This run uses the IHP SG13G2 PDK with a modified .lib file. The gates' delay, capacitance and power values were changed, so the results differ from those of the original IHP SG13G2. The other PDK files (.lef, .gds, wire RC) are unchanged.

File: config.mk
export PLATFORM = ihp-sg13g2
export DESIGN_NAME = keypad_emulator
export DESIGN_NICKNAME = d
export VERILOG_FILES = /design/src/rtl/keypad_pkg.sv /design/src/rtl/keypad_emulator.sv
export SDC_FILE = /design/constraint.sdc
export NUM_CORES = 1
export LEC_CHECK = 0
export BUFFER_PORTS_ARGS = -buffer_cell sg13g2_buf_2
export CAP_MARGIN = 20
export CORE_AREA = 30 30 93 96
export DETAILED_ROUTE_END_ITERATION = 8
export DIE_AREA = 0 0 123 126
export GPL_ROUTABILITY_DRIVEN = 0
export HOLD_SLACK_MARGIN = 0.12
export LIB_FILES = /design/modified/sg13g2_stdcell_typ_1p20V_25C.lib
export PLACE_DENSITY = 0.72
export SLEW_MARGIN = 20
export SYNTH_ARGS = -nofsm -noshare
export SYNTH_HDL_FRONTEND = slang
export SYNTH_SLANG_ARGS = --single-unit
File: constraint.sdc
create_clock -name clk -period 0.8 [get_ports clk]
set_input_delay 0.08 -clock clk [delete_from_list [all_inputs] [get_ports clk]]
set_output_delay 0.08 -clock clk [all_outputs]
set_load 0.005 [all_outputs]
File: src/rtl/keypad_pkg.sv
// Shared definitions for the 4x4 matrix keypad blocks (emulator, scanner,
// password FSM): row/col width, idle row pattern, key-code field positions
// and the emulator FSM state type.
package keypad_pkg;

  // Row and column buses are both 4 lines wide on a 4x4 matrix.
  localparam int KP_W = 4;

  // All row lines released (active-low bus, no key pressed).
  localparam logic [KP_W-1:0] ROW_IDLE = 4'b1111;

  // Key-code field positions: [3:2] selects the row, [1:0] the column.
  localparam int ROW_IDX_HI = 3;
  localparam int ROW_IDX_LO = 2;
  localparam int COL_IDX_HI = 1;
  localparam int COL_IDX_LO = 0;

  // Emulator press sequence.
  typedef enum logic [1:0] {
    ST_IDLE    = 2'd0,
    ST_BOUNCE  = 2'd1,
    ST_HOLD    = 2'd2,
    ST_RELEASE = 2'd3
  } kp_state_e;

  // Active-low row pattern with only the selected row line pulled low.
  function automatic logic [KP_W-1:0] row_pull(input logic [1:0] row_idx);
    return ROW_IDLE & ~(4'b0001 << row_idx);
  endfunction

endpackage

File: src/rtl/keypad_emulator.sv
// Physical 4x4 keypad model. A host requests a key press by code; while the
// key is held, the row line of that key is pulled low whenever the scanner
// drives the key's column low. Each press runs an optional chatter phase, a
// hold phase and a guaranteed release gap before the next request is taken.
module keypad_emulator
  import keypad_pkg::*;
#(
  parameter int HOLD_CYCLES    = 60,
  parameter int RELEASE_CYCLES = 40,
  parameter int BOUNCE_CYCLES  = 0
) (
  input  logic            clk,
  input  logic            rst_n,
  input  logic [KP_W-1:0] key_code,
  input  logic            key_req,
  output logic            key_ready,
  input  logic [KP_W-1:0] col,
  output logic [KP_W-1:0] row,
  output logic            busy,
  output logic            done
);

  // One counter serves every phase, so it is sized for the longest one.
  localparam int MAX_HR = (HOLD_CYCLES > RELEASE_CYCLES) ? HOLD_CYCLES : RELEASE_CYCLES;
  localparam int MAX_P  = (MAX_HR > BOUNCE_CYCLES) ? MAX_HR : BOUNCE_CYCLES;
  localparam int CNT_W  = $clog2(MAX_P) + 1;

  localparam logic [CNT_W-1:0] CNT_ZERO     = CNT_W'(0);
  localparam logic [CNT_W-1:0] CNT_ONE      = CNT_W'(1);
  localparam logic [CNT_W-1:0] HOLD_LAST    = CNT_W'(HOLD_CYCLES - 1);
  localparam logic [CNT_W-1:0] RELEASE_LAST = CNT_W'(RELEASE_CYCLES - 1);
  localparam logic [CNT_W-1:0] BOUNCE_LAST  =
    CNT_W'((BOUNCE_CYCLES > 0) ? (BOUNCE_CYCLES - 1) : 0);

  kp_state_e        state_r;
  logic [CNT_W-1:0] cnt_r;
  logic [KP_W-1:0]  code_r;
  logic             pressed_r;
  logic             key_ready_r;
  logic             busy_r;
  logic             done_r;
  logic [KP_W-1:0]  row_r;
  logic [KP_W-1:0]  row_next_s;

  // Press sequencer: phase state, phase counter, latched code, contact state
  // and the registered handshake outputs.
  always_ff @(posedge clk or negedge rst_n) begin
    if (!rst_n) begin
      state_r     <= ST_IDLE;
      cnt_r       <= CNT_ZERO;
      code_r      <= 4'b0000;
      pressed_r   <= 1'b0;
      key_ready_r <= 1'b1;
      busy_r      <= 1'b0;
      done_r      <= 1'b0;
    end else begin
      done_r <= 1'b0;
      case (state_r)
        ST_IDLE: begin
          if (key_req && key_ready_r) begin
            code_r      <= key_code;
            cnt_r       <= CNT_ZERO;
            pressed_r   <= 1'b1;
            key_ready_r <= 1'b0;
            busy_r      <= 1'b1;
            state_r     <= (BOUNCE_CYCLES > 0) ? ST_BOUNCE : ST_HOLD;
          end else begin
            pressed_r   <= 1'b0;
            key_ready_r <= 1'b1;
            busy_r      <= 1'b0;
          end
        end
        ST_BOUNCE: begin
          // Chatter: contact alternates every cycle, first cycle closed.
          if (cnt_r == BOUNCE_LAST) begin
            cnt_r     <= CNT_ZERO;
            pressed_r <= 1'b1;
            state_r   <= ST_HOLD;
          end else begin
            cnt_r     <= cnt_r + CNT_ONE;
            pressed_r <= ~pressed_r;
          end
        end
        ST_HOLD: begin
          if (cnt_r == HOLD_LAST) begin
            cnt_r     <= CNT_ZERO;
            pressed_r <= 1'b0;
            state_r   <= ST_RELEASE;
          end else begin
            cnt_r     <= cnt_r + CNT_ONE;
            pressed_r <= 1'b1;
          end
        end
        ST_RELEASE: begin
          if (cnt_r == RELEASE_LAST) begin
            cnt_r       <= CNT_ZERO;
            key_ready_r <= 1'b1;
            busy_r      <= 1'b0;
            done_r      <= 1'b1;
            state_r     <= ST_IDLE;
          end else begin
            cnt_r     <= cnt_r + CNT_ONE;
            pressed_r <= 1'b0;
          end
        end
        default: begin
          state_r     <= ST_IDLE;
          cnt_r       <= CNT_ZERO;
          pressed_r   <= 1'b0;
          key_ready_r <= 1'b1;
          busy_r      <= 1'b0;
        end
      endcase
    end
  end

  // Row decode: only the column selected by the latched code is examined,
  // so extra low columns from the scanner do not matter.
  always_comb begin
    row_next_s = ROW_IDLE;
    if (pressed_r && (col[code_r[COL_IDX_HI:COL_IDX_LO]] == 1'b0)) begin
      row_next_s = row_pull(code_r[ROW_IDX_HI:ROW_IDX_LO]);
    end else begin
      row_next_s = ROW_IDLE;
    end
  end

  // Row register: follows a column change one cycle later; reset releases
  // the row lines immediately.
  always_ff @(posedge clk or negedge rst_n) begin
    if (!rst_n) begin
      row_r <= ROW_IDLE;
    end else begin
      row_r <= row_next_s;
    end
  end

  assign row       = row_r;
  assign key_ready = key_ready_r;
  assign busy      = busy_r;
  assign done      = done_r;

endmodule

File: ihp-sg13g2_excerpts/config.mk
# Some lines of ihp-sg13g2/config.mk
# A value set with ?= is a default, which the design's own settings replace.
export DONT_USE_CELLS += \
sg13g2_lgcp_1 \
sg13g2_sighold \
sg13g2_slgcp_1 \
sg13g2_dfrbp_2
export CORE_MARGIN ?= 17.5
export PLACE_DENSITY ?= 0.65
export MIN_ROUTING_LAYER    ?= Metal2
export MAX_ROUTING_LAYER    ?= Metal5
File: ihp-sg13g2_excerpts/tech.lef
# Some lines of ihp-sg13g2/lef/sg13g2_tech.lef
LAYER Metal2
  TYPE ROUTING ;
  DIRECTION VERTICAL ;
  PITCH 0.48 ;
  WIDTH 0.20 ;
END Metal2
LAYER Metal3
  TYPE ROUTING ;
  DIRECTION HORIZONTAL ;
  PITCH 0.42 ;
  WIDTH 0.20 ;
END Metal3
LAYER Metal4
  TYPE ROUTING ;
  DIRECTION VERTICAL ;
  PITCH 0.48 ;
  WIDTH 0.20 ;
END Metal4
LAYER Metal5
  TYPE ROUTING ;
  DIRECTION HORIZONTAL ;
  PITCH 0.42 ;
  WIDTH 0.20 ;
END Metal5
# Some lines of ihp-sg13g2/lef/sg13g2_stdcell.lef
SITE CoreSite
  CLASS CORE ;
  SIZE 0.48 BY 3.78 ;
END CoreSite
File: ihp-sg13g2_excerpts/setRC.tcl
# Some lines of ihp-sg13g2/setRC.tcl
# Resistance in kohm and capacitance in pF, per um of wire. Final timing uses extracted values instead.
set_layer_rc -layer Metal2 -resistance 2.53519E-03 -capacitance 1.69121E-04
set_layer_rc -layer Metal3 -resistance 1.54329E-03 -capacitance 1.82832E-04
set_layer_rc -layer Metal4 -resistance 6.31424E-04 -capacitance 1.66454E-04
set_layer_rc -layer Metal5 -resistance 6.84051E-04 -capacitance 8.57431E-05
set_wire_rc -signal -resistance 2.07259E-03 -capacitance 1.73072E-04
set_wire_rc -clock -resistance 2.48603E-03 -capacitance 1.44812E-04
File: ihp-sg13g2_excerpts/modified/cells.lib
/* modified .lib (not the original values) */
/* Excerpt of the modified library that the flow read. Cells: for some kinds of gate, the type with
   the most total area after synthesis of the first run. It also covers part of the worst setup path
   after synthesis of the first run. Some of that path's arcs have their delay table, with only the
   index points near the path's slews and loads. Of an arc's conditions, only those that set its
   delay on the path are kept. The other tables are samples, cut to their first index points. Other
   cells, attributes and tables are omitted. */
/* /design/modified/sg13g2_stdcell_typ_1p20V_25C.lib (modified) */
library (sg13g2_stdcell_typ_1p20V_25C) {
  delay_model : table_lookup;
  capacitive_load_unit (1,pf);
  leakage_power_unit : "1pW";
  time_unit : "1ns";
  voltage_unit : "1V";
  nom_voltage : 1.2;
  power_lut_template (POWER_7x7ds1) {
    variable_1 : input_transition_time;
    variable_2 : total_output_net_capacitance;
  }
  lu_table_template (TIMING_DELAY_7x7ds1) {
    variable_1 : input_net_transition;
    variable_2 : total_output_net_capacitance;
  }
  power_lut_template (passive_POWER_7x1ds1) {
    variable_1 : input_transition_time;
  }
  cell (sg13g2_a221oi_1) {
    area : 14.5152;
    cell_leakage_power : 129.442;
    pin (Y) {
      direction : "output";
      function : "!((A1*A2)+(B1*B2)+C1)";
      max_capacitance : 0.3;
      timing () {
        related_pin : "B2";
        timing_sense : negative_unate;
        timing_type : combinational;
        when : "(A1 * !A2 * B1 * !C1)";
        cell_rise (TIMING_DELAY_7x7ds1) {
          index_1 ("0.0186, 0.0966");
          index_2 ("0.001, 0.0234");
          values ( \
            "0.0708418, 0.202554", \
            "0.0899362, 0.222809" \
          );
        }
      }
    }
    pin (A1) {
      direction : "input";
      capacitance : 0.00269956;
    }
    pin (A2) {
      direction : "input";
      capacitance : 0.00273225;
    }
    pin (B1) {
      direction : "input";
      capacitance : 0.00266132;
    }
    pin (B2) {
      direction : "input";
      capacitance : 0.00274874;
    }
    pin (C1) {
      direction : "input";
      capacitance : 0.00259887;
    }
  }
  cell (sg13g2_and2_1) {
    area : 9.072;
    cell_leakage_power : 136.234;
    pin (X) {
      direction : "output";
      function : "(A*B)";
      max_capacitance : 0.3;
      timing () {
        related_pin : "A";
        timing_sense : positive_unate;
        timing_type : combinational;
        cell_rise (TIMING_DELAY_7x7ds1) {
          index_1 ("0.0186, 0.0966");
          index_2 ("0.001, 0.0234");
          values ( \
            "0.0543639, 0.110767", \
            "0.0807595, 0.137961" \
          );
        }
      }
    }
    pin (A) {
      direction : "input";
      capacitance : 0.00216118;
    }
    pin (B) {
      direction : "input";
      capacitance : 0.0021557;
    }
  }
  cell (sg13g2_buf_8) {
    area : 23.5872;
    cell_leakage_power : 512.591;
    pin (X) {
      direction : "output";
      function : "A";
      max_capacitance : 2.4;
      timing () {
        related_pin : "A";
        timing_sense : positive_unate;
        timing_type : combinational;
        cell_rise (TIMING_DELAY_7x7ds1) {
          index_1 ("0.0186, 0.0966");
          index_2 ("0.001, 0.1872, 0.312");
          values ( \
            "0.0586639, 0.135147, 0.181207", \
            "0.0983624, 0.17608, 0.221984" \
          );
        }
      }
    }
    pin (A) {
      direction : "input";
      capacitance : 0.00848012;
    }
  }
  cell (sg13g2_dfrbpq_1) {
    area : 48.9888;
    cell_leakage_power : 627.935;
    pin (Q) {
      direction : "output";
      function : "IQ";
      max_capacitance : 0.3;
      timing () {
        related_pin : "CLK";
        timing_sense : non_unate;
        timing_type : rising_edge;
        cell_rise (TIMING_DELAY_7x7ds1) {
          index_1 ("0.0186, 0.0966");
          index_2 ("0.001, 0.0234");
          values ( \
            "0.0937872, 0.132934", \
            "0.11633, 0.155821" \
          );
        }
      }
    }
    pin (CLK) {
      direction : "input";
      capacitance : 0.0025758;
      internal_power () {
        rise_power (passive_POWER_7x1ds1) {
          index_1 ("0.0186, 0.0966, 0.174");
          values ( \
            "0.013919, 0.0134322, 0.0134655" \
          );
        }
      }
    }
    pin (D) {
      direction : "input";
      capacitance : 0.00132025;
    }
    pin (RESET_B) {
      direction : "input";
      capacitance : 0.00473059;
    }
    ff (IQ,IQN) {
      clear : "RESET_B'";
      clocked_on : "CLK";
      next_state : "D";
    }
  }
  cell (sg13g2_inv_1) {
    area : 5.4432;
    cell_leakage_power : 53.5527;
    pin (Y) {
      direction : "output";
      function : "!(A)";
      max_capacitance : 0.3;
      timing () {
        related_pin : "A";
        timing_sense : negative_unate;
        timing_type : combinational;
        cell_rise (TIMING_DELAY_7x7ds1) {
          index_1 ("0.0186, 0.0966, 0.174");
          index_2 ("0.001, 0.0234, 0.039");
          values ( \
            "0.0195365, 0.0806521, 0.12173", \
            "0.0378417, 0.12101, 0.163725", \
            "0.0469863, 0.152978, 0.200675" \
          );
        }
      }
    }
    pin (A) {
      direction : "input";
      capacitance : 0.0025807;
    }
  }
  cell (sg13g2_mux2_1) {
    area : 18.144;
    cell_leakage_power : 192.144;
    pin (X) {
      direction : "output";
      function : "(!S*A0)+(S*A1)";
      max_capacitance : 0.3;
      timing () {
        related_pin : "A0";
        timing_sense : positive_unate;
        timing_type : combinational;
        cell_rise (TIMING_DELAY_7x7ds1) {
          index_1 ("0.0186, 0.0966, 0.174");
          index_2 ("0.001, 0.0234, 0.039");
          values ( \
            "0.0458799, 0.0868911, 0.112669", \
            "0.0665036, 0.107708, 0.133542", \
            "0.0805379, 0.122261, 0.148178" \
          );
        }
      }
      internal_power () {
        related_pin : "S";
        rise_power (POWER_7x7ds1) {
          index_1 ("0.0186, 0.0966, 0.174");
          index_2 ("0.001, 0.0234, 0.039");
          values ( \
            "0.0108921, 0.0113488, 0.0113818", \
            "0.0107825, 0.0112161, 0.0112862", \
            "0.0107451, 0.0110937, 0.0111676" \
          );
        }
      }
    }
    pin (A0) {
      direction : "input";
      capacitance : 0.00258591;
    }
    pin (A1) {
      direction : "input";
      capacitance : 0.00268269;
    }
    pin (S) {
      direction : "input";
      capacitance : 0.00469679;
    }
  }
  cell (sg13g2_nand2_1) {
    area : 7.2576;
    cell_leakage_power : 87.7452;
    pin (Y) {
      direction : "output";
      function : "!(A*B)";
      max_capacitance : 0.3;
      timing () {
        related_pin : "A";
        timing_sense : negative_unate;
        timing_type : combinational;
        cell_rise (TIMING_DELAY_7x7ds1) {
          index_1 ("0.0186, 0.0966");
          index_2 ("0.001, 0.0234, 0.039");
          values ( \
            "0.0168113, 0.0642766, 0.096271", \
            "0.0323421, 0.0958396, 0.128975" \
          );
        }
      }
    }
    pin (A) {
      direction : "input";
      capacitance : 0.00300137;
    }
    pin (B) {
      direction : "input";
      capacitance : 0.00309724;
    }
  }
  cell (sg13g2_nor2_1) {
    area : 7.2576;
    cell_leakage_power : 117.751;
    pin (Y) {
      direction : "output";
      function : "!(A+B)";
      max_capacitance : 0.3;
      timing () {
        related_pin : "A";
        timing_sense : negative_unate;
        timing_type : combinational;
        cell_rise (TIMING_DELAY_7x7ds1) {
          index_1 ("0.0186, 0.0966");
          index_2 ("0.001, 0.0234, 0.039");
          values ( \
            "0.0272661, 0.112396, 0.170752", \
            "0.0426469, 0.132626, 0.191179" \
          );
        }
      }
    }
    pin (A) {
      direction : "input";
      capacitance : 0.00331434;
    }
    pin (B) {
      direction : "input";
      capacitance : 0.00318178;
    }
  }
  cell (sg13g2_o21ai_1) {
    area : 9.072;
    cell_leakage_power : 189.96;
    pin (Y) {
      direction : "output";
      function : "!((A1+A2)*B1)";
      max_capacitance : 0.3;
      timing () {
        related_pin : "A1";
        timing_sense : negative_unate;
        timing_type : combinational;
        cell_fall (TIMING_DELAY_7x7ds1) {
          index_1 ("0.0186, 0.0966, 0.174");
          index_2 ("0.001, 0.0234, 0.039");
          values ( \
            "0.0287325, 0.0876581, 0.12778", \
            "0.0453916, 0.109464, 0.149876", \
            "0.0557293, 0.127905, 0.169913" \
          );
        }
      }
      internal_power () {
        related_pin : "B1";
        rise_power (POWER_7x7ds1) {
          index_1 ("0.0186, 0.0966, 0.174");
          index_2 ("0.001, 0.0234, 0.039");
          values ( \
            "0.00267552, 0.00348686, 0.00347482", \
            "0.00243322, 0.00311398, 0.00317555", \
            "0.00266747, 0.00288545, 0.00310087" \
          );
        }
      }
    }
    pin (A1) {
      direction : "input";
      capacitance : 0.00306811;
    }
    pin (A2) {
      direction : "input";
      capacitance : 0.00303995;
    }
    pin (B1) {
      direction : "input";
      capacitance : 0.00292076;
    }
  }
  cell (sg13g2_or2_1) {
    area : 9.072;
    pin (X) {
      direction : "output";
      function : "(A+B)";
      max_capacitance : 0.3;
      timing () {
        related_pin : "B";
        timing_sense : positive_unate;
        timing_type : combinational;
        cell_rise (TIMING_DELAY_7x7ds1) {
          index_1 ("0.0186, 0.0966");
          index_2 ("0.001, 0.0234");
          values ( \
            "0.0548002, 0.123707", \
            "0.0906828, 0.160321" \
          );
        }
      }
    }
    pin (A) {
      direction : "input";
      capacitance : 0.00244406;
    }
    pin (B) {
      direction : "input";
      capacitance : 0.00227415;
    }
  }
  cell (sg13g2_or3_1) {
    area : 12.7008;
    pin (X) {
      direction : "output";
      function : "(A+B+C)";
      max_capacitance : 0.3;
      timing () {
        related_pin : "C";
        timing_sense : positive_unate;
        timing_type : combinational;
        cell_fall (TIMING_DELAY_7x7ds1) {
          index_1 ("0.0186, 0.0966");
          index_2 ("0.001, 0.0234, 0.039");
          values ( \
            "0.118272, 0.196728, 0.237056", \
            "0.14837, 0.22751, 0.26752" \
          );
        }
      }
    }
    pin (A) {
      direction : "input";
      capacitance : 0.00256829;
    }
    pin (B) {
      direction : "input";
      capacitance : 0.00250235;
    }
    pin (C) {
      direction : "input";
      capacitance : 0.00237905;
    }
  }
  cell (sg13g2_or4_1) {
    area : 14.5152;
    cell_leakage_power : 132.797;
    pin (X) {
      direction : "output";
      function : "(A+B+C+D)";
      max_capacitance : 0.3;
    }
    pin (A) {
      direction : "input";
      capacitance : 0.00256197;
    }
    pin (B) {
      direction : "input";
      capacitance : 0.00247218;
    }
    pin (C) {
      direction : "input";
      capacitance : 0.00243975;
    }
    pin (D) {
      direction : "input";
      capacitance : 0.00235847;
    }
  }
  cell (sg13g2_xnor2_1) {
    area : 14.5152;
    cell_leakage_power : 280.464;
    pin (Y) {
      direction : "output";
      function : "!(A^B)";
      max_capacitance : 0.3;
      timing () {
        related_pin : "A";
        timing_sense : non_unate;
        timing_type : combinational;
        cell_rise (TIMING_DELAY_7x7ds1) {
          index_1 ("0.0186, 0.0966");
          index_2 ("0.001, 0.0234, 0.039");
          values ( \
            "0.0571159, 0.195736, 0.290164", \
            "0.0860347, 0.229512, 0.324323" \
          );
        }
      }
    }
    pin (A) {
      direction : "input";
      capacitance : 0.00635262;
    }
    pin (B) {
      direction : "input";
      capacitance : 0.00574979;
    }
  }
}
Results with the modified .lib:
## Yosys cells after proc, flatten, opt, wreduce, memory -nomap -nowiden

Index checks and enable logic that the tools add are counted.

| word-level totals | value |
|---|---|
| bits in registers | 21 |
| bits of input ports | 11 |
| output and inout bits | 7 |
| word-level logic and storage cells | 57 |

| operators by class | value |
|---|---|
| add/sub/neg operators | 1 |
| $lt $le $gt $ge | 1 |
| equality and inequality tests | 10 |
| shifts and indexed selects | 1 |
| mux-type cells | 25 |
| bitwise logic cells | 3 |
| reduce and logical (&&, ||, !) cells | 8 |

Operator list:

| kind | count |
|---|---|
| $mux W7 | 4 |
| $pmux W7 S4 | 1 |
| $eq A7 B6 Y1 const B | 2 |
| $mux W1 | 10 |
| $ne A2 B2 Y1 const B | 5 |
| $mux W2 | 4 |
| $pmux W2 S4 | 1 |
| $add A7 B1 Y7 const B | 1 |
| $logic_not A7 Y1 | 1 |
| $eq A2 B2 Y1 const B | 2 |
| $mux W4 | 1 |
| $not A4 Y4 | 1 |
| $pmux W1 S2 | 2 |
| $pmux W1 S4 | 1 |
| $reduce_and A2 Y1 | 2 |
| $reduce_and A4 Y1 | 1 |
| $shl A1 B2 Y4 const A | 1 |
| $lt A2 B3 Y1 const B | 1 |
| $bmux W1 S2 | 1 |
| $eq A2 B1 Y1 const B | 1 |
| $logic_and A1 B1 Y1 | 2 |
| $logic_not A2 Y1 | 1 |
| $not A1 Y1 | 2 |
| $reduce_bool A2 Y1 | 1 |

## Longest topological paths before layout

Gate-level depths: netlist of the first run.

| logic depth | value |
|---|---|
| word-level depth | 5 |
| gate-level depth with buffers | 5 |
| depth with buffers taken out | 4 |

## Worst setup path after synthesis of the first run

OpenSTA, ideal clock, no wires.

| path | value |
|---|---|
| path kind | reg-to-reg |
| from | register state_r[1] |
| to | register cnt_r[5] |
| library setup time | 77 ps |
| arrival | 580 ps |
| data required time | 723 ps |
| slack | 143 ps |
| stages on the path, launching flop included | 6 |
| path buffers | 1 |
| clock period less this slack | 657 ps |
| path through | dfrbpq_1 > or2_1 > buf_8 > o21ai_1 > or3_1 > a221oi_1 |

| between the ends | value |
|---|---|
| cells in the longest elaborated chain, start to end | 2 |
| elaborated cells on any way between the ends | 6 |

Ends and longest elaborated chain:

| item | RTL line | text |
|---|---|---|
| start, declared | keypad_emulator.sv:35 | `kp_state_e state_r;` |
| start signal, assigned | keypad_emulator.sv:66 | `state_r <= (BOUNCE_CYCLES > 0) ? ST_BOUNCE : ST_HOLD;` |
| $eq A2 B2 Y1 (tied with other cells) | keypad_emulator.sv:58 | `case (state_r)` |
| $pmux W7 S4 / $ne A2 B2 Y1 (equally long branches) | n/a |  |
| end signal, assigned | keypad_emulator.sv:80 | `cnt_r <= cnt_r + CNT_ONE;` |
| end signal, assigned | keypad_emulator.sv:90 | `cnt_r <= cnt_r + CNT_ONE;` |
| end signal, assigned | keypad_emulator.sv:102 | `cnt_r <= cnt_r + CNT_ONE;` |
| end, declared | keypad_emulator.sv:36 | `logic [CNT_W-1:0] cnt_r;` |

Several ways; a longest one is shown, not always the timed one.
A chain may end at the register's enable or synchronous reset.

## Final worst setup path of the first run

Ends and elaborated chain as after synthesis.

## Use of the excerpt's cells after synthesis of the first run

Instances and area:

| library cell | count | total area (um^2) |
|---|---|---|
| dfrbpq_1 | 21 | 1028.8 |
| o21ai_1 | 10 | 90.7 |
| mux2_1 | 4 | 72.6 |
| nand2_1 | 10 | 72.6 |
| inv_1 | 11 | 59.9 |
| nor2_1 | 8 | 58.1 |
| and2_1 | 5 | 45.4 |
| a221oi_1 | 3 | 43.5 |
| buf_8 | 1 | 23.6 |
| or4_1 | 1 | 14.5 |
| xnor2_1 | 1 | 14.5 |
| or3_1 | 1 | 12.7 |
| or2_1 | 1 | 9.1 |
| types not in the excerpt (13) | 31 | 330.1 |
| all cells | 108 | 1876.0 |

## Slew, load and delay along the worst setup path after synthesis of the first run

OpenSTA, ideal clock, no wires.

| launch | value |
|---|---|
| path kind | reg-to-reg |
| clock arrival at the launching flip-flop | 0.0000 ns |

Arc by arc:

| library cell | arc | edges | input slew (ns) | fanout | load (pF) | cell delay (ns) | arrival at the output (ns) |
|---|---|---|---|---|---|---|---|
| dfrbpq_1 | CLK to Q | rise to rise | 0.0000 | 7 | 0.0196 | 0.1209 | 0.1209 |
| or2_1 | B to X | rise to rise | 0.0532 | 1 | 0.0086 | 0.0942 | 0.2151 |
| buf_8 | A to X | rise to rise | 0.0482 | 9 | 0.0284 | 0.0851 | 0.3002 |
| o21ai_1 | A1 to Y | rise to fall | 0.0304 | 4 | 0.0131 | 0.0636 | 0.3638 |
| or3_1 | C to X | fall to fall | 0.0591 | 1 | 0.0027 | 0.1398 | 0.5036 |
| a221oi_1 | B2 to Y | fall to rise | 0.0353 | 1 | 0.0013 | 0.0768 | 0.5804 |

| end of the path | value |
|---|---|
| arrival | 0.5804 ns |
| data required time | 0.7232 ns |
| slack | 0.1428 ns |

Results with the modified .lib:
==> metrics.cfg, run 1 <==
[outcome]
status=finished, final reports clean

[setup_path]
worstPathArrival_ns=0.81
slowest_delay_ns=0.15
startpoint=state_r[1]
crit_path_end_kind=flip-flop
r2r.worst_path.cells=4
cp_data_required_time_ns=0.92
crit_slowest_cell=dfrbpq_1
startpoint_type=flip-flop
rr_endpoint=cnt_r[5]
critPathTopFamily=simple AND/OR/NAND/NOR gates
cp_max_fo=7
path_cells=or2_1 -> o21ai_1 -> or3_1 -> a221oi_1
critPathBufInv=0
reg2reg_from=state_r[1]
r2r_setup_slack_ns=0.11
worstSetupPathType=flip-flop to flip-flop

[synth]
postSynthCellCount=108
postSynthAreaPerCell_um2=17.4
ys_seq_area_share_pct=54.8
syn-cell-area_um2=1880
synth_fp_nets=119
yosysWarningCount=1
synth-seq-cells=21
yosysUniqueCellTypes=26
synth_flop_cell=dfrbpq_1

[finish]
final_common_cell=buf_2
utilization_pct=55.8
area_growth_pct=19.2
postLayoutCellArea_um2=2240
diodes=0
fin_nets=152
drive_gt1_share_pct=19.7
final_cell_mix=buf_2, dfrbpq_1, inv_1

[die]
fp.coreArea_um2=4010
die_width_um=123
pin_count=18
tap_cells=0
dieArea_um2=15500
core.rowCount=17
fp.dieH_um=126
initial_utilization_pct=46.8

[min_path]
min_path_type=primary input to flip-flop
holdPathEnd=busy
hold_start=key_req
min_delay_path_depth=4

[clocking]
htreeDepth=2
cts_setup_buffers=0
cts_buffers=5
cts_max_path_buffers=2
path_clk_slew_ns=0.06
cts.sinks=21
cts_tree=built
cts_root_buffer=buf_2
clk_latency_ns=0.20

[sta]
rsz0062_at_grt=false
finalSetupViolCount=0
drv_fanout=0
layout_setup_ws_ns=0.110
tightest_slew_ns=0.204
final_hold_viol_count=0
slew_viol_final=0
fmaxAchievable_ghz=1.45
skew_ns=0.00504
period_share_pct=86.2
relSlewSlack_pct=91.9
fin_tns_setup_ns=0
period_needed_ns=0.690

[place]
hpwl_um=2450
place_area_um2=2020
pre_cts_ws_ns=0.121
port_buffers=17

[pwr]
totalPowerFinal_mw=2.21
leakage_nw=123
ir_drop_v=0.00592
powerDensity_nw_per_um2=986

[routing]
drc=0
routed_wl_um=3280
wl_per_cell_um=23.1
first_pass_iters=4
vias_per_cell=6.11
vias=868
postRouteAntennaNets=0
first_iter_violations=86

[global_routing]
antenna_found_initial=0
grt.total_usage_pct=2.93
grt_pass1_vias=877
overflow=0
grt_pass1_wl_um=5060
grt_max_degree=9

[run]
drv_cap=0

-- final cells by class --
type | instances | area, um^2
repair buffers | 30 | 336
multi-input cells | 72 | 740
fillers | 221 | 1770
clock buffers | 8 | 72.6
inverters | 11 | 59.9
flip-flops and latches | 21 | 1030
-- routing by layer --
layer / GRT usage, % / routed length, um
Metal5: 0 / 0
Metal4: 0 / 51
Metal3: 4.21 / 1350
Metal2: 7.98 / 1880
-- where the power goes --
part,internal [mW],switching [mW]
logic,0.0453,0.0229
registers,1.73,0.000316
clock network,0.197,0.210
total,1.97,0.234
-- worst max-delay path by stage --
| stage | slack, ns | depth (start not counted) | end |
|---|---|---|---|
| global placement | 0.13 | 4 | pressed_r |
| finish | 0.11 | 4 | cnt_r[5] |
| detailed placement | 0.12 | 5 | cnt_r[5] |
| global route | 0.06 | 4 | cnt_r[3] |
| floorplan | 0.14 | 5 | cnt_r[5] |
| CTS | 0.11 | 4 | pressed_r |
-- worst reg2reg max path, stage by stage, from the launching register on --
cell	delay (ns)
dfrbpq_1	0.15
or2_1	0.14
o21ai_1	0.10
or3_1	0.15
a221oi_1	0.08
-- state kept, by name (all words and copies together) (netlist names) --
| signal | flops |
|---|---|
| key_ready | 1 |
| state_r | 2 |
| code_r | 4 |
| row | 4 |
| done | 1 |
| cnt_r | 7 |
| pressed_r | 1 |
| busy | 1 |
-- synthesized netlist by cell type (2+ instances only) --
cell type	n	area, um^2
nand2_1	10	72.6
a21o_1	2	25.4
buf_1	2	14.5
nor2b_1	2	18.1
dfrbpq_1	21	1030
mux2_1	4	72.6
nand3_1	5	45.4
nor3_1	5	45.4
nand4_1	4	43.5
nand2b_1	2	18.1
a22oi_1	2	21.7
a221oi_1	3	43.5
inv_1	11	59.9
and2_1	5	45.4
o21ai_1	10	90.7
nor2_1	8	58.1
a21oi_1	3	27.2
-- through the flow --
step / hold WS, ns / instances
3_3_place_gp: 0.159 / 125
4_1_cts: 0.114 / 140
2_1_floorplan: 0.138 / 108
3_5_place_dp: 0.163 / 125
5_1_grt: 0.112 / 142
6_report: 0.125 / 142
-- what timing repair did --
item                                   4_1_cts  5_1_grt
hold buffers                                 7        2
endpoints found under the hold margin       12        3
resized for setup                            0        0
-- cell families after synthesis --
group | synth area share (%)
flip-flops | 54.8
XOR/XNOR | 0.774
multiplexers | 5.90
buffers and inverters | 5.71
AO/OA/AOI/OAI | 11.1
AND/OR/NAND/NOR | 21.7
(Power assumes the default switching activity.)
==> run 2, diff against run 1 <==
CORE_AREA = default   (was 30 30 93 96)
CORE_MARGIN = 30   (was default)
CORE_UTILIZATION = 42   (was default)
DIE_AREA = default   (was 0 0 123 126)
PLACE_DENSITY = 0.64   (was 0.72)
Results with the modified .lib:
==> metrics.cfg, run 2 (synthesis gave the netlist of run 1 again) <==
[outcome]
status=finished, final reports clean

[sta]
drv_fanout=0
rsz0062_at_grt=false
final_hold_viol_count=0
fmaxAchievable_ghz=1.38
period_needed_ns=0.726
hold_ws_ns=0.114
tightest_slew_ns=0.191
relSlewSlack_pct=92.4
slew_viol_final=0
fin_tns_setup_ns=0
period_share_pct=90.7
layout_setup_ws_ns=0.0742
skew_ns=0.0151
finalSetupViolCount=0

[clocking]
cts_tree=built
path_clk_slew_ns=0.08
cts_max_path_buffers=2
ctsResizeCount=0
cts.sinks=21
cts_root_buffer=buf_2
postCtsHoldBufs=5
clk_latency_ns=0.21
cts_setup_buffers=0
htreeDepth=2
cts_buffers=5

[routing]
vias_per_cell=6.15
vias=861
wl_per_cell_um=24.8
first_iter_violations=59
first_pass_iters=4
routed_wl_um=3470
drc=0
postRouteAntennaNets=0

[setup_path]
cp_max_fo=5
reg2reg_from=cnt_r[2]
worstPathArrival_ns=0.87
worstSetupPathType=flip-flop to flip-flop
startpoint_type=flip-flop
crit_path_end_kind=flip-flop
cp_data_required_time_ns=0.94
r2r.worst_path.cells=4
startpoint=cnt_r[2]

[finish]
diodes=0
final_common_cell=buf_2
area_growth_pct=16.4
fin_nets=150
drive_gt1_share_pct=19.3
top_register=cnt_r
largest_reg_flops=7
final_cell_mix=buf_2, dfrbpq_1, inv_1
utilization_pct=51.3

[die]
initial_utilization_pct=44.1
tap_cells=0
die_width_um=127
fp.dieH_um=127
pin_count=18
core.rowCount=17
fp.coreArea_um2=4260
dieArea_um2=16100

[pwr]
powerDensity_nw_per_um2=1010
leakage_nw=139
ir_drop_v=0.00717
totalPowerFinal_mw=2.21

[min_path]
min_delay_path_depth=4
min_path_type=primary input to flip-flop
hold_start=key_req

[global_routing]
grt_pass1_wl_um=5440
antenna_found_initial=0
grt_pass1_vias=903
overflow=0
grt.total_usage_pct=3.12
grt_max_degree=9

[place]
port_buffers=17
hpwl_um=2670
pre_cts_ws_ns=0.0885

[run]
drv_cap=0

## run 2: cell count changes in the layout (fill, tap and decap cells not counted), sizes merged
cell	previous run	this run
buf	29	31
dlygate4sd3	9	5
## run 2: layout make-up
cell class | count | area (um^2)
flip-flops and latches | 21 | 1030
clock buffers | 8 | 72.6
repair buffers | 28 | 283
fillers | 256 | 2070
multi-input cells | 72 | 740
inverters | 11 | 59.9
## run 2: worst paths after layout
path | to | slack [ns]
max in group asynchronous | state_r[1] | 0.18
setup reg to reg | cnt_r[5] | 0.07
setup / recovery | cnt_r[5] | 0.07
min in group asynchronous | code_r[0] | 0.43
hold reg to reg | row[0] | 0.17
hold / removal | key_ready | 0.11
## run 2: report_power, final
part	switching [mW]	total [mW]	internal, mW
Sequential	0.000357	1.73	1.73
Combinational	0.0205	0.0555	0.0350
Clock	0.231	0.429	0.198
Total	0.252	2.21	1.96
## run 2: metal layers
| metal | track usage, % | vias up | wire (um) |
|---|---|---|---|
| Metal1 | - | 456 | - |
| Metal2 | 7.79 | 379 | 1850 |
| Metal3 | 5.01 | 26 | 1510 |
| Metal4 | 0 | 0 | 110 |
| Metal5 | 0 | - | 0 |
## run 2: through the flow
stage | area (um^2) | std cells
CTS | 2180 | 140
global placement | 2030 | 127
finish | 2180 | 140
global route | 2180 | 140
floorplan | 1880 | 108
detailed placement | 2030 | 127
## run 2: critical path, stage by stage, from the launching register on
cell      delay [ns]
dfrbpq_1        0.14
and3_1          0.16
o21ai_1         0.10
or3_1           0.16
a221oi_1        0.09
==> run 3, diff against run 2 <==
BUFFER_PORTS_ARGS = default   (was -buffer_cell sg13g2_buf_2)
DONT_BUFFER_PORTS = 1   (was default)
PLACE_DENSITY = 0.59   (was 0.64)
Results with the modified .lib:
==> metrics.cfg, run 3 (synthesis gave the netlist of run 1 again) <==
[finish]
utilization_pct=49.1
nFillCells=260
final_cell_mix=dfrbpq_1, inv_1
largest_reg_flops=7
top_register=cnt_r
diodes=0
final_common_cell=dfrbpq_1
stdcell_count=125
drive_gt1_share_pct=8.00
area_growth_pct=11.4
fin_nets=135

[setup_path]
path_cells=dlygate4sd3_1
crit_slowest_cell=dlygate4sd3_1
cp_num_cells=1
rr_endpoint=code_r[0]
slowest_delay_ns=0.74
cp_max_fo=21
critPathBufInv=1
worstPathArrival_ns=0.82
r2r_setup_slack_ns=0.07
startpoint_type=primary input
crit_path_end_kind=async pin
reg2reg_from=state_r[0]
r2r.worst_path.cells=4
cp_data_required_time_ns=0.83
critPathTopFamily=buffers and inverters
worstSetupPathType=primary input to async pin

[routing]
wl_per_cell_um=25.5
drc=0
first_iter_violations=60
vias_per_cell=6.40
metal2_length_um=1640
vias=800
first_pass_iters=4
wl_metal4_um=105
top_layer_used=Metal4
route.metal3.wl_um=1450
routed_wl_um=3190
postRouteAntennaNets=0

[clocking]
cts_tree=built
path_clk_slew_ns=0.06
htreeDepth=2
cts_buffers=5
cts_setup_buffers=0
cts_root_buffer=buf_2
cts.sinks=21
cts_max_path_buffers=2
clk_latency_ns=0.21

[global_routing]
grt_pass1_wl_um=5000
grt_pass1_vias=814
antenna_found_initial=0
grt_max_degree=22
overflow=0
grt.total_usage_pct=2.93

[sta]
hold_ws_ns=0.178
slew_viol_final=0
drv_fanout=1
fmaxAchievable_ghz=1.27
period_needed_ns=0.790
finalSetupViolCount=0
period_share_pct=98.7
rsz0062_at_grt=false
tightest_slew_ns=0.547
relSlewSlack_pct=78.2
fin_tns_setup_ns=0
skew_ns=0.0108
final_hold_viol_count=0

[die]
initial_utilization_pct=44.1
die_width_um=127
tap_cells=0
fp.coreArea_um2=4260
fp.dieH_um=127
dieArea_um2=16100
core.rowCount=17
pin_count=18

[outcome]
status=finished, violations left
violations=fanout limit

[pwr]
powerDensity_nw_per_um2=1050
switching_power_mw=0.235
ir_drop_v=0.00665
leakage_nw=144
power.share.clock_pct=18.9
intPower_mw=1.96
seqPwrFrac_pct=78.9
pwr-share-comb_pct=2.3
totalPowerFinal_mw=2.19
switching_share_pct=10.7

[place]
placed_cells=107
hpwl_um=2350
port_buffers=0

[min_path]
min_path_type=flip-flop to flip-flop
min_delay_path_depth=1
hold_start=code_r[3]
holdPathEnd=row[1]

[run]
drv_cap=0

-- run 3: worst max-delay path by stage --
| stage | from | slack, ns | end |
|---|---|---|---|
| floorplan | state_r[1] | 0.14 | cnt_r[5] |
| finish | rst_n | 0.01 | row[2] |
| CTS | key_req | 0.05 | cnt_r[5] |
| global route | rst_n | 0.004 | row[3] |
| detailed placement | state_r[0] | 0.09 | code_r[0] |
| global placement | state_r[0] | 0.08 | code_r[1] |
-- run 3: through the flow --
step	setup slack, ns	cell area, um^2
after detailed placement	0.0889	1850
final	0.0105	2090
after global routing	0.00448	2090
after floorplan	0.143	1880
after global placement	0.0830	1850
after CTS	0.0514	2070
-- run 3: area by class of cell --
cell class / count / area (um^2) / share of cell area [%]
Clock buffer: 8 / 72.6 / 3.47
Inverter: 11 / 59.9 / 2.86
Multi-Input combinational cell: 72 / 740 / 35.4
Sequential cell: 21 / 1030 / 49.2
Timing Repair Buffer: 13 / 189 / 9.03
-- run 3: power groups by stage --
stage | Clock [mW] | Sequential (mW) | Combinational (mW)
final | 0.414 | 1.73 | 0.0500
after CTS | 0.431 | 1.73 | 0.0357
after global routing | 0.469 | 1.72 | 0.0532
after global placement | 0 | 1.76 | 0.00879
after floorplan | 0 | 1.76 | 0.00748
after detailed placement | 0 | 1.76 | 0.00877
-- run 3: metal layers --
| layer | track usage, % | vias to the layer above |
|---|---|---|
| Metal1 | - | 423 |
| Metal2 | 7.19 | 360 |
| Metal3 | 4.78 | 17 |
| Metal4 | 0 | 0 |
| Metal5 | 0 | - |
-- run 3: timing repair --
item / 4_1_cts / 5_1_grt
endpoints found under the hold margin: 30 / 21
gates resized for setup: 0 / 0
hold buffers: 9 / 1
